**config.mk**
```make
export PLATFORM = asap7
export DESIGN_NAME = axi4_default_slave
export DESIGN_NICKNAME = d
export VERILOG_FILES = /design/src/rtl/axi4_pkg.sv /design/src/rtl/axi4_default_slave_rd.sv /design/src/rtl/axi4_default_slave.sv
export SDC_FILE = /design/constraint.sdc
export NUM_CORES = 1
export LEC_CHECK = 0
export ABC_AREA = 1
export BUFFER_PORTS_ARGS = -buffer_cell BUFx2_ASAP7_75t_R
export CAP_MARGIN = 20
export CORE_MARGIN = 1.2
export CORE_UTILIZATION = 41
export CORNER = BC
export DETAILED_ROUTE_END_ITERATION = 8
export PLACE_DENSITY = 0.82
export SLEW_MARGIN = 20
export SYNTH_ARGS = -nofsm -noshare
export SYNTH_HDL_FRONTEND = slang
export SYNTH_HIERARCHICAL = 1
export SYNTH_MINIMUM_KEEP_SIZE = 0
export SYNTH_SLANG_ARGS = --single-unit
```
**constraint.sdc**
```tcl
# times in ps, capacitances in fF
create_clock -name clk -period 210 [get_ports clk]
set_clock_uncertainty 20 [all_clocks]
set_input_delay 63 -clock clk [delete_from_list [all_inputs] [get_ports clk]]
set_output_delay 63 -clock clk [all_outputs]
set_load 1 [all_outputs]
```
**src/rtl/axi4_pkg.sv**
```systemverilog
// Shared AXI4 definitions for the default slave: response codes, FSM state
// types and a saturating increment used by the optional error log.
package axi4_pkg;

  localparam logic [1:0] RESP_OKAY   = 2'b00;
  localparam logic [1:0] RESP_SLVERR = 2'b10;
  localparam logic [1:0] RESP_DECERR = 2'b11;

  typedef enum logic [1:0] {
    W_IDLE,
    W_DATA,
    W_RESP
  } wr_state_t;

  typedef enum logic {
    R_IDLE,
    R_DATA
  } rd_state_t;

  function automatic logic [15:0] sat_inc16(input logic [15:0] v);
    return (v == 16'hFFFF) ? v : v + 16'd1;
  endfunction

endpackage

```
**src/rtl/axi4_default_slave_rd.sv**
```systemverilog
// Read side of the AXI4 default slave: accepts AR and streams ARLEN+1
// DECERR beats with RLAST on the final one. All outputs are registered.
module axi4_default_slave_rd
  import axi4_pkg::*;
#(
  parameter int ID_WIDTH   = 4,
  parameter int DATA_WIDTH = 64
) (
  input  logic                  clk,
  input  logic                  rst_n,
  input  logic [ID_WIDTH-1:0]   arid,
  input  logic [7:0]            arlen,
  input  logic                  arvalid,
  output logic                  arready,
  output logic [ID_WIDTH-1:0]   rid,
  output logic [DATA_WIDTH-1:0] rdata,
  output logic [1:0]            rresp,
  output logic                  rlast,
  output logic                  rvalid,
  input  logic                  rready
);

  rd_state_t  rd_state;
  logic [7:0] beats_left;

  // The slave never returns real data.
  assign rdata = '0;

  always_ff @(posedge clk) begin
    if (!rst_n) begin
      rd_state   <= R_IDLE;
      beats_left <= 8'd0;
      arready    <= 1'b0;
      rvalid     <= 1'b0;
      rlast      <= 1'b0;
      rid        <= '0;
      rresp      <= RESP_OKAY;
    end else begin
      case (rd_state)
        R_IDLE: begin
          if (arvalid && arready) begin
            rd_state   <= R_DATA;
            arready    <= 1'b0;
            rvalid     <= 1'b1;
            rid        <= arid;
            rresp      <= RESP_DECERR;
            beats_left <= arlen;
            rlast      <= (arlen == 8'd0);
          end else begin
            arready <= 1'b1;
          end
        end
        R_DATA: begin
          if (rvalid && rready) begin
            if (rlast) begin
              rd_state <= R_IDLE;
              rvalid   <= 1'b0;
              rlast    <= 1'b0;
              arready  <= 1'b1;
            end else begin
              // rlast is pre-computed so it is registered on the final beat;
              // the counter only moves while nonzero, so it cannot wrap.
              beats_left <= beats_left - 8'd1;
              rlast      <= (beats_left == 8'd1);
            end
          end
        end
        default: begin
          rd_state <= R_IDLE;
          arready  <= 1'b0;
          rvalid   <= 1'b0;
          rlast    <= 1'b0;
        end
      endcase
    end
  end

endmodule

```
**src/rtl/axi4_default_slave.sv**
```systemverilog
// AXI4 crossbar default slave: completes unmapped AW/AR with DECERR.
// Optional error log ports enabled by AXI4_DEFAULT_SLAVE_ERR_LOG_EN.
module axi4_default_slave
  import axi4_pkg::*;
#(
  parameter int ID_WIDTH   = 4,
  parameter int ADDR_WIDTH = 32,
  parameter int DATA_WIDTH = 64
) (
  input  logic                  clk,
  input  logic                  rst_n,
  input  logic [ID_WIDTH-1:0]   awid,
  input  logic [ADDR_WIDTH-1:0] awaddr,
  input  logic [7:0]            awlen,
  input  logic                  awvalid,
  output logic                  awready,
  input  logic                  wlast,
  input  logic                  wvalid,
  output logic                  wready,
  output logic [ID_WIDTH-1:0]   bid,
  output logic [1:0]            bresp,
  output logic                  bvalid,
  input  logic                  bready,
  input  logic [ID_WIDTH-1:0]   arid,
  input  logic [ADDR_WIDTH-1:0] araddr,
  input  logic [7:0]            arlen,
  input  logic                  arvalid,
  output logic                  arready,
  output logic [ID_WIDTH-1:0]   rid,
  output logic [DATA_WIDTH-1:0] rdata,
  output logic [1:0]            rresp,
  output logic                  rlast,
  output logic                  rvalid,
  input  logic                  rready
`ifdef AXI4_DEFAULT_SLAVE_ERR_LOG_EN
  ,
  output logic [15:0]           err_wr_cnt,
  output logic [15:0]           err_rd_cnt,
  output logic [ADDR_WIDTH-1:0] err_last_addr
`endif
);

  wr_state_t wr_state;
  logic      unused_inputs;

  // Write path: accept AW, swallow beats until wlast, then one B beat.
  always_ff @(posedge clk) begin
    if (!rst_n) begin
      wr_state <= W_IDLE;
      awready  <= 1'b0;
      wready   <= 1'b0;
      bvalid   <= 1'b0;
      bid      <= '0;
      bresp    <= RESP_OKAY;
    end else begin
      case (wr_state)
        W_IDLE: begin
          if (awvalid && awready) begin
            wr_state <= W_DATA;
            awready  <= 1'b0;
            wready   <= 1'b1;
            bid      <= awid;
          end else begin
            awready <= 1'b1;
          end
        end
        W_DATA: begin
          if (wvalid && wready && wlast) begin
            wr_state <= W_RESP;
            wready   <= 1'b0;
            bvalid   <= 1'b1;
            bresp    <= RESP_DECERR;
          end
        end
        W_RESP: begin
          if (bvalid && bready) begin
            wr_state <= W_IDLE;
            bvalid   <= 1'b0;
            awready  <= 1'b1;
          end
        end
        default: begin
          wr_state <= W_IDLE;
          awready  <= 1'b0;
          wready   <= 1'b0;
          bvalid   <= 1'b0;
        end
      endcase
    end
  end

  axi4_default_slave_rd #(
    .ID_WIDTH   (ID_WIDTH),
    .DATA_WIDTH (DATA_WIDTH)
  ) u_rd (
    .clk     (clk),
    .rst_n   (rst_n),
    .arid    (arid),
    .arlen   (arlen),
    .arvalid (arvalid),
    .arready (arready),
    .rid     (rid),
    .rdata   (rdata),
    .rresp   (rresp),
    .rlast   (rlast),
    .rvalid  (rvalid),
    .rready  (rready)
  );

`ifdef AXI4_DEFAULT_SLAVE_ERR_LOG_EN
  // Burst length is never checked; wlast alone terminates the write.
  assign unused_inputs = ^awlen;

  always_ff @(posedge clk) begin
    if (!rst_n) begin
      err_wr_cnt    <= 16'd0;
      err_rd_cnt    <= 16'd0;
      err_last_addr <= '0;
    end else begin
      if (awvalid && awready) err_wr_cnt <= sat_inc16(err_wr_cnt);
      if (arvalid && arready) err_rd_cnt <= sat_inc16(err_rd_cnt);
      if (arvalid && arready) begin
        err_last_addr <= araddr;
      end else if (awvalid && awready) begin
        err_last_addr <= awaddr;
      end
    end
  end
`else
  assign unused_inputs = ^{awlen, awaddr, araddr};
`endif

endmodule

```
==> impl_metrics.py, run 1 <==
metrics = {
    "outcome": {
        "status": "finished clean",
    },
    "pwr": {
        "share_comb_of_total_power_pct": 45.8,
        "internal_power_summed_over_all_cells_uw": 493,
        "leakagePower_nw": 16.8,
        "p_switching_uw": 322,
        "sequentialPowerShare_pct": 35.9,
        "switching_share_of_total_power_pct": 39.5,
        "power_frac_clock_pct": 18.4,
        "power_per_cell_area_nw_per_um2": 26100,
        "max-vdd-ir-drop_mv": 5.55,
    },
    "yosys": {
        "synth_area_sq_um": 27.9,
        "synth_comb_area_leader": "buffers and inverters",
        "synth_seq_area_share_pct": 28.2,
        "synth-main-ff-cell": "DFFHQNx1_ASAP7_75t_R",
        "synthXorXnorAreaFrac_pct": 0,
        "synth_adder_area_share_pct": 0,
        "synth-seq-cells": 27,
        "asyncSetResetFlopFracSynth_pct": 0,
        "synth-compound-area-share_pct": 24.5,
        "synth_cells": 261,
        "ys_types": 27,
        "synthesis.area_per_instance_sq_um": 0.107,
        "synth_simple_gate_area_share_pct": 20.7,
        "yosysWarningCount": 33,
    },
    "timing": {
        "achievable-frequency_ghz": 4.96,
        "grt_setup_unrepaired": "false",
        "hold-worst-slack_ps": 11.5,
        "final-hold-violation-count": 0,
        "worst_slew_margin_rel_pct": 82.1,
        "setup_violations": 0,
        "final.setup.tns_ps": 0,
        "maxSlewViolCount": 0,
        "post-route-period-util_pct": 95.9,
        "fin_crit_period_ps": 201,
        "worstMarginPinSlew_ps": 57.3,
    },
    "final_layout": {
        "final_layout_size_suffix_gt1_share_pct": 28.3,
        "layout.cells.most_common": "TIELOx1_ASAP7_75t_R",
        "antenna_cells_inserted": 0,
        "layout_common_cells": "TIELOx1_ASAP7_75t_R, BUFx2_ASAP7_75t_R, INVx1_ASAP7_75t_R, DFFHQNx1_ASAP7_75t_R, NOR2x1_ASAP7_75t_R",
        "final_design_area_no_fill_sq_um": 31.2,
        "syn_to_final_growth_pct": 11.8,
        "finalNetCount": 401,
    },
    "clocking": {
        "path_clk_slew_ps": 38,
        "clkLatencyLatePin_ps": 40,
        "tritoncts": "built",
        "ctsHtreeMaxLevel": 1,
        "cts_resized": 0,
        "cts_made_buffers": 3,
        "count_of_hold_fix_buffers_inserted_at_cts": 0,
        "clock-sinks": 27,
        "clk_root_buffer_cell": "BUFx2_ASAP7_75t_R",
        "cts.path.max_buffers": 2,
        "cts.repair_timing.setup_buffer_count": 0,
    },
    "global_routing": {
        "grt_util_all_layers_pct": 5.42,
        "grt_start_max_net_pins": 17,
        "grt_pass1_wl_um": 809,
        "first_global_vias": 1891,
        "globalRouteOverflowTotal": 0,
    },
    "worst_setup_path": {
        "critical_path_cell_with_the_highest_stage_delay": "DFFHQNx1_ASAP7_75t_R",
        "reg2reg_to": "u_rd/beats_left[6]",
        "setup.worst_path.start": "u_rd/arready",
        "r2r_slack_ps": 27,
        "crit-reg2reg-launch": "u_rd/rd_state",
        "crit_path_max_fanout": 2,
        "start_kind": "register",
        "timing.reg2reg.worst_path_depth": 6,
        "worstPathRequired_ps": 127,
        "cp.buffers_inverters": 2,
        "worstPathArrival_ps": 118,
        "crit_path_max_incr_delay_ps": 50,
        "endpoint_kind": "output port",
        "worstSetupPathType": "reg2out",
        "critPathTopFamily": "flip-flops",
        "cell_breakdown_of_the_critical_path": "INVx1 > BUFx2",
    },
    "floorplan": {
        "dieArea_sq_um": 113,
        "die_width_um": 10.7,
        "core_sq_um": 66.5,
        "floorplan.die.height_um": 10.7,
        "num_io_pins": 178,
        "initial_core_util_pct": 42.0,
        "std_cell_rows": 30,
    },
    "placed_design": {
        "gp_congestion": 0.538,
        "number_of_buffers_added_on_ports": 41,
        "place.detailed.hpwl_um": 431,
        "placement.cell_area_sq_um": 30.6,
    },
    "route": {
        "detail_route.wirelength_um": 507,
        "detail_route.wirelength.m2_um": 179,
        "remaining_drc_errors": 0,
        "wl_m4_um": 70,
        "m3_wire_len_um": 202,
        "post_drt_wl_per_cell_um": 1.39,
        "vias": 1862,
        "detail_route.vias_per_cell": 5.12,
        "dr.first_iter.drc_count": 66,
        "drt.antenna.violating_nets": 0,
        "drt_pass1_iterations": 2,
    },
    "run": {
        "cap_viol_max_count": 0,
    },
    "worst_hold_path": {
        "min_path_type": "in2reg",
        "worstHoldPathCells": 3,
        "hold-path-endpoint": "bid[0]",
        "hold_path.startpoint": "awid[0]",
    },
}
sequential cells by signal, summed over array words and instances (netlist names), 2 cells and up:
name             flops
u_rd/rid             4
wr_state             2
u_rd/beats_left      8
bid                  4
logic make-up (layout without fill, tap and decap cells):
logic type,count (synthesis),after routing
compound gates,61,61
buf+inv,113,93
flops,27,27
other cells,1,64
simple gates,59,59
area by class of cell:
cell class	instances	area [sq um]
Clock buffer	4	0.656
Fill cell	390	35.3
Sequential cell	27	7.87
Tap cell	60	1.75
Multi-Input combinational cell	120	12.6
Tie cell	64	2.80
Timing Repair Buffer	47	3.57
Inverter	42	1.94
power by group through the flow:
stage	logic (mW)	registers (mW)	clock network [mW]
finish	0.373	0.292	0.150
global route	0.393	0.295	0.159
CTS	0.373	0.292	0.152
detailed placement	0.372	0.299	0
global placement	0.369	0.299	0
floorplan	0.345	0.296	0
worst max path at each step:
| stage | endpoint | depth (start not counted) |
|---|---|---|
| finish | arready | 2 |
| global route | arready | 2 |
| CTS | arready | 2 |
| detailed placement | u_rd/beats_left[7] | 7 |
| global placement | u_rd/beats_left[7] | 7 |
| floorplan | u_rd/beats_left[6] | 7 |
metrics by stage:
step	util, %	total power [mW]	setup WS, ps	instances
finish	47.0	0.814	8.51	364
global route	47.0	0.847	1.62	364
CTS	47.0	0.817	7.22	364
detailed placement	46.0	0.672	11.4	360
global placement	46.0	0.668	12.0	360
floorplan	-	0.641	26.4	324
per-layer routing:
metal	share of wire [%]	GRT usage (%)
M6	0	0
M4	14	3.34
M3	40	9.53
M5	11	3.28
M7	0	0
M2	35	10.7
cell usage after synthesis, drive strengths merged, types with 2 or more instances:
cell type	instances	area, sq um
AOI22	2	0.292
AND3	2	0.175
INV	42	1.94
OA21	14	1.43
OR3	2	0.175
BUF	71	5.44
AND2	8	0.758
NAND2	16	1.57
NOR2	22	1.98
AO21	8	0.700
NAND3	3	0.481
OR4	2	0.204
OR2	2	0.175
OAI21	15	1.75
AOI21	20	2.33
DFFHQN	27	7.87
worst reg2reg max path, stage delays in order (launching register included):
cell                  delay (ps)
DFFHQNx1_ASAP7_75t_R          60
AO21x1_ASAP7_75t_R            24
OAI21x1_ASAP7_75t_R           17
BUFx6f_ASAP7_75t_R            22
NOR2x1_ASAP7_75t_R            13
OAI21x1_ASAP7_75t_R           10
AOI21x1_ASAP7_75t_R            9
Note: power is estimated with default switching activity, not from simulation.
==> inputs of run 2 (changes only) <==
--- a/config.mk
+++ b/config.mk
@@ -5,14 +5,13 @@
 export SDC_FILE = /design/constraint.sdc
 export NUM_CORES = 1
 export LEC_CHECK = 0
-export ABC_AREA = 1
 export BUFFER_PORTS_ARGS = -buffer_cell BUFx2_ASAP7_75t_R
 export CAP_MARGIN = 20
 export CORE_MARGIN = 1.2
-export CORE_UTILIZATION = 41
+export CORE_UTILIZATION = 39
 export CORNER = BC
 export DETAILED_ROUTE_END_ITERATION = 8
-export PLACE_DENSITY = 0.82
+export PLACE_DENSITY = 0.81
 export SLEW_MARGIN = 20
 export SYNTH_ARGS = -nofsm -noshare
 export SYNTH_HDL_FRONTEND = slang
==> impl_metrics.py, run 2 <==
metrics = {
    "outcome": {
        "status": "finished clean",
    },
    "floorplan": {
        "std_cell_rows": 29,
        "num_io_pins": 178,
        "initial_core_util_pct": 40.0,
        "floorplan.die.height_um": 10.4,
        "core_sq_um": 62.2,
        "dieArea_sq_um": 108,
        "die_width_um": 10.4,
    },
    "worst_hold_path": {
        "hold-path-endpoint": "bid[0]",
        "hold_path.startpoint": "awid[0]",
        "worstHoldPathCells": 2,
        "min_path_type": "in2reg",
    },
    "worst_setup_path": {
        "worstSetupPathType": "reg2out",
        "r2r_slack_ps": 15,
        "crit_path_max_fanout": 3,
        "worstPathArrival_ps": 115,
        "crit-reg2reg-launch": "u_rd/beats_left[1]",
        "worstPathRequired_ps": 127,
        "timing.reg2reg.worst_path_depth": 5,
        "start_kind": "register",
        "reg2reg_to": "u_rd/beats_left[6]",
        "endpoint_kind": "output port",
    },
    "clocking": {
        "clkLatencyLatePin_ps": 38,
        "ctsHtreeMaxLevel": 1,
        "cts_resized": 0,
        "cts.repair_timing.setup_buffer_count": 0,
        "clk_root_buffer_cell": "BUFx2_ASAP7_75t_R",
        "cts_made_buffers": 3,
        "clock-sinks": 27,
        "path_clk_slew_ps": 36,
        "tritoncts": "built",
        "cts.path.max_buffers": 2,
        "count_of_hold_fix_buffers_inserted_at_cts": 0,
    },
    "final_layout": {
        "final_layout_size_suffix_gt1_share_pct": 39.8,
        "finalNetCount": 381,
        "regMostFlops": "u_rd/beats_left",
        "layout_common_cells": "TIELOx1_ASAP7_75t_R, BUFx2_ASAP7_75t_R, DFFHQNx1_ASAP7_75t_R, INVx1_ASAP7_75t_R",
        "num-fill-cells": 366,
        "register_cell_area_after_layout_sq_um": 7.87,
        "multi_input_comb_area_sq_um": 10.5,
        "layout.cells.most_common": "TIELOx1_ASAP7_75t_R",
        "antenna_cells_inserted": 0,
        "largest_reg_flops": 8,
        "leading_registers_by_flop_count": "u_rd/beats_left (8), bid (4), u_rd/rid (4)",
        "syn_to_final_growth_pct": 17.3,
    },
    "timing": {
        "final-hold-violation-count": 0,
        "achievable-frequency_ghz": 5.05,
        "final.setup.tns_ps": 0,
        "setup_violations": 0,
        "post-route-period-util_pct": 94.3,
        "grt_setup_unrepaired": "false",
        "final.setup.worst_slack_ps": 11.9,
        "worst_slew_margin_rel_pct": 78.2,
        "hold-worst-slack_ps": 21.2,
        "maxSlewViolCount": 0,
        "fin_crit_period_ps": 198,
        "worstMarginPinSlew_ps": 69.7,
    },
    "yosys": {
        "synth-seq-cells": 27,
        "synth_adder_area_share_pct": 0,
        "synth_largest_area_cell": "DFFHQNx1_ASAP7_75t_R",
        "synth_seq_area_share_pct": 31.6,
        "synth_comb_area_leader": "buffers and inverters",
        "netlist.area_leader.share_pct": 31.6,
        "synthesis.area_per_instance_sq_um": 0.108,
        "ys_types": 24,
        "yosys.cell_count.top_type": "BUFx2_ASAP7_75t_R",
        "most_frequent_cells_after_synthesis": "BUFx2_ASAP7_75t_R, DFFHQNx1_ASAP7_75t_R, INVx1_ASAP7_75t_R",
        "yosysWarningCount": 33,
        "synth-main-ff-cell": "DFFHQNx1_ASAP7_75t_R",
        "asyncSetResetFlopFracSynth_pct": 0,
        "synthXorXnorAreaFrac_pct": 0,
        "synth_simple_gate_area_share_pct": 20.4,
        "synth_cells": 231,
        "synth-compound-area-share_pct": 21.6,
        "ys_top_cells_by_area": "DFFHQNx1_ASAP7_75t_R, BUFx2_ASAP7_75t_R, OA211x2_ASAP7_75t_R",
        "synth_area_sq_um": 24.9,
    },
    "route": {
        "drt_pass1_iterations": 3,
        "post_drt_wl_per_cell_um": 1.47,
        "dr.first_iter.drc_count": 17,
        "remaining_drc_errors": 0,
        "detail_route.wirelength_um": 502,
        "drt.antenna.violating_nets": 0,
        "detail_route.vias_per_cell": 5.49,
        "vias": 1878,
    },
    "pwr": {
        "leakagePower_nw": 17.3,
        "power_per_cell_area_nw_per_um2": 17200,
        "internal_power_summed_over_all_cells_uw": 362,
        "design_power_total_uw": 502,
        "power_frac_clock_pct": 29.1,
        "switching_share_of_total_power_pct": 27.9,
        "p_switching_uw": 140,
        "max-vdd-ir-drop_mv": 4.76,
        "sequentialPowerShare_pct": 44.4,
        "share_comb_of_total_power_pct": 26.5,
    },
    "placed_design": {
        "place.detailed.hpwl_um": 417,
        "number_of_buffers_added_on_ports": 41,
        "gp_congestion": 0.489,
        "placement.setup.worst_slack_ps": -9.85,
    },
    "global_routing": {
        "grt_util_all_layers_pct": 5.50,
        "globalRouteOverflowTotal": 0,
        "grt_pass1_wl_um": 792,
        "grt_start_max_net_pins": 29,
        "first_global_vias": 1809,
    },
    "run": {
        "cap_viol_max_count": 0,
    },
}
[run 2: metrics by stage]
stage                     cells  util [%]  cell area, sq um
final                       342      47.0              29.2
after global routing        342      47.0              29.2
after CTS                   342      47.0              29.2
after detailed placement    338      45.9              28.5
after global placement      338      45.9              28.5
after floorplan             294         -              27.7
[run 2: worst max-delay path: stages (launching register included)]
cell and delay, ps:
DFFHQNx1_ASAP7_75t_R 46, INVx1_ASAP7_75t_R 14, BUFx2_ASAP7_75t_R 16
[run 2: power groups by stage]
stage	registers [mW]	logic [mW]	clock network (mW)
6_report	0.223	0.133	0.146
5_1_grt	0.223	0.141	0.152
4_1_cts	0.223	0.132	0.149
3_5_place_dp	0.230	0.132	0
3_3_place_gp	0.230	0.131	0
2_1_floorplan	0.231	0.118	0
[run 2: kinds of logic (layout without fill, tap and decap cells)]
| kind of cell | count (synthesis) | in the layout |
|---|---|---|
| flip-flops | 27 | 27 |
| AO/OA/AOI/OAI | 49 | 49 |
| AND/OR/NAND/NOR | 54 | 54 |
| other | 1 | 64 |
| buffers and inverters | 100 | 90 |
[run 2: area by class of cell]
| class | instances | area share (%) |
|---|---|---|
| Clock buffer | 4 | 2.25 |
| Inverter | 30 | 4.85 |
| Multi-Input combinational cell | 103 | 35.8 |
| Sequential cell | 27 | 27.0 |
| Tap cell | 58 | 5.79 |
| Tie cell | 64 | 9.59 |
| Timing Repair Buffer | 56 | 14.7 |
[run 2: worst max path at each step]
stage                            from            endpoint  slack [ps]  depth (start not counted)
after CTS                 u_rd/rvalid              rvalid          11                          2
after global routing       u_rd/rlast               rlast           7                          2
after global placement         rready  u_rd/beats_left[6]         -10                          6
after detailed placement       rready  u_rd/beats_left[6]         -10                          6
after floorplan                rready  u_rd/beats_left[6]           1                          5
final                     u_rd/rvalid              rvalid          12                          2
[run 2: metal layers]
layer	wire length, um	track usage [%]	vias up	part of all wire, %
M1	-	-	741	-
M2	187	11.0	933	37
M3	223	10.8	150	44
M4	56	3.03	54	11
M5	34	2.00	0	6.8
M6	0	0	0	0
M7	0	0	-	0
==> inputs of run 3 (changes only) <==
--- a/config.mk
+++ b/config.mk
@@ -5,14 +5,15 @@
 export SDC_FILE = /design/constraint.sdc
 export NUM_CORES = 1
 export LEC_CHECK = 0
+export ABC_AREA = 1
 export BUFFER_PORTS_ARGS = -buffer_cell BUFx2_ASAP7_75t_R
 export CAP_MARGIN = 20
 export CORE_MARGIN = 1.2
 export CORE_UTILIZATION = 39
 export CORNER = BC
 export DETAILED_ROUTE_END_ITERATION = 8
-export PLACE_DENSITY = 0.81
-export SLEW_MARGIN = 20
+export PLACE_DENSITY = 0.78
+export SLEW_MARGIN = 30
 export SYNTH_ARGS = -nofsm -noshare
 export SYNTH_HDL_FRONTEND = slang
 export SYNTH_HIERARCHICAL = 1
==> constraint.sdc (replaced) <==
# times in ps, capacitances in fF
create_clock -name clk -period 233 [get_ports clk]
set_clock_uncertainty 20 [all_clocks]
set_input_delay 69.9 -clock clk [delete_from_list [all_inputs] [get_ports clk]]
set_output_delay 69.9 -clock clk [all_outputs]
set_load 1 [all_outputs]
==> impl_metrics.py, run 3 (same netlist as run 1, synthesis figures left out) <==
metrics = {
    "outcome": {
        "status": "finished clean",
    },
    "floorplan": {
        "num_io_pins": 178,
        "floorplan.die.height_um": 10.9,
        "die_width_um": 10.9,
        "dieArea_sq_um": 118,
        "initial_core_util_pct": 41.2,
        "core_sq_um": 67.8,
        "std_cell_rows": 30,
    },
    "timing": {
        "grt_setup_unrepaired": "false",
        "final-hold-violation-count": 0,
        "maxSlewViolCount": 0,
        "final.setup.tns_ps": 0,
        "hold-worst-slack_ps": 17.8,
        "worstMarginPinSlew_ps": 67.5,
        "achievable-frequency_ghz": 4.81,
        "fin_crit_period_ps": 208,
        "post-route-period-util_pct": 89.3,
        "setup_violations": 0,
        "final.setup.worst_slack_ps": 24.9,
        "worst_slew_margin_rel_pct": 78.9,
    },
    "worst_setup_path": {
        "crit_path_max_incr_delay_ps": 49,
        "critical_path_cell_with_the_highest_stage_delay": "DFFHQNx1_ASAP7_75t_R",
        "crit_path_max_fanout": 2,
        "start_kind": "register",
        "cp.buffers_inverters": 2,
        "cell_breakdown_of_the_critical_path": "INVx1 > BUFx2",
        "worstPathArrival_ps": 118,
        "crit-reg2reg-launch": "u_rd/rd_state",
        "worstSetupPathType": "reg2out",
        "critPathTopFamily": "flip-flops",
        "setup.worst_path.start": "u_rd/arready",
        "endpoint_kind": "output port",
        "worstPathRequired_ps": 143,
    },
    "global_routing": {
        "first_global_vias": 1904,
        "grt_pass1_wl_um": 843,
        "globalRouteOverflowTotal": 0,
        "grt_start_max_net_pins": 18,
        "grt_util_all_layers_pct": 5.27,
    },
    "clocking": {
        "path_clk_slew_ps": 39,
        "cts.repair_timing.setup_buffer_count": 0,
        "cts_resized": 0,
        "clkLatencyLatePin_ps": 40,
        "count_of_hold_fix_buffers_inserted_at_cts": 0,
        "clk_root_buffer_cell": "BUFx2_ASAP7_75t_R",
        "clock-sinks": 27,
        "ctsHtreeMaxLevel": 1,
        "tritoncts": "built",
        "cts_made_buffers": 3,
        "cts.path.max_buffers": 2,
    },
    "final_layout": {
        "num-fill-cells": 389,
        "final-instance-count-excl-fill": 363,
        "final_design_area_no_fill_sq_um": 30.7,
        "layout.cells.most_common": "TIELOx1_ASAP7_75t_R",
        "largest_reg_flops": 8,
        "antenna_cells_inserted": 0,
        "regMostFlops": "u_rd/beats_left",
        "finalNetCount": 400,
        "syn_to_final_growth_pct": 10.1,
        "leading_registers_by_flop_count": "u_rd/beats_left (8), bid (4), u_rd/rid (4)",
        "layout_common_cells": "TIELOx1_ASAP7_75t_R, BUFx2_ASAP7_75t_R, INVx1_ASAP7_75t_R, DFFHQNx1_ASAP7_75t_R, NOR2x1_ASAP7_75t_R",
        "final_layout_size_suffix_gt1_share_pct": 28.1,
        "postLayoutCoreUtil_pct": 45.4,
    },
    "placed_design": {
        "dp.cells": 359,
        "gp_congestion": 0.503,
        "place.detailed.hpwl_um": 442,
        "placement.cell_area_sq_um": 30.4,
        "placement.setup.worst_slack_ps": 24.9,
        "number_of_buffers_added_on_ports": 41,
    },
    "pwr": {
        "design_power_total_uw": 681,
        "leakagePower_nw": 16.3,
        "power_per_cell_area_nw_per_um2": 22100,
        "max-vdd-ir-drop_mv": 4.57,
    },
    "route": {
        "drt_pass1_iterations": 2,
        "wl_m4_um": 51,
        "detail_route.wirelength_um": 511,
        "post_drt_wl_per_cell_um": 1.41,
        "dr.first_iter.drc_count": 11,
        "detail_route.vias_per_cell": 5.18,
        "vias": 1881,
        "m3_wire_len_um": 223,
        "remaining_drc_errors": 0,
        "drt.antenna.violating_nets": 0,
        "detail_route.wirelength.m2_um": 195,
    },
    "worst_hold_path": {
        "min_path_type": "in2reg",
        "hold_path.startpoint": "awid[3]",
    },
    "run": {
        "cap_viol_max_count": 0,
    },
}
[run 3: changes by cell type in the layout (fill, tap and decap cells not counted), sizes merged, moves of 7 or more]
| cell | change |
|---|---|
| OA211 | -15 |
| INV | +13 |
| NAND2 | +8 |
| NOR2 | +18 |
| AOI21 | +16 |
| OAI21 | +12 |
| OR2 | -7 |
| BUF | -11 |
[run 3: layout make-up]
class                           count  area [sq um]  area share [%]
Clock inverter                      1         0.117           0.379
Sequential cell                    27          7.87            25.6
Timing Repair Buffer               46          3.43            11.1
Tap cell                           60          1.75            5.69
Multi-Input combinational cell    120          12.6            41.1
Clock buffer                        3         0.219           0.711
Tie cell                           64          2.80            9.10
Inverter                           42          1.94            6.31
[run 3: worst paths after layout]
kind / end / slack [ps] / cells after the start
worst max-delay path: arready / 25 / 2
worst max register to register: u_rd/beats_left[6] / 36 / 5
worst min-delay path: bid[3] / 18 / 3
worst min register to register: bresp[0] / 19 / 1
[run 3: report_power, final]
part,total [mW],internal [mW],switching (mW)
sequential,0.265,0.230,0.0348
combinational,0.332,0.137,0.195
clock,0.0845,0.0225,0.0620
[run 3: tightest hold or removal path, cell delays in order]
cell                 delay, ps
BUFx2_ASAP7_75t_R           10
INVx1_ASAP7_75t_R            6
AOI21x1_ASAP7_75t_R          7
[run 3: layer usage]
| metal | global-route usage [%] | share of wire (%) | vias up |
|---|---|---|---|
| M2 | 10.9 | 38 | 921 |
| M7 | 0 | 0 | - |
| M1 | - | - | 768 |
| M4 | 2.39 | 10 | 54 |
| M3 | 9.83 | 44 | 138 |
| M5 | 2.61 | 8.2 | 0 |
| M6 | 0 | 0 | 0 |
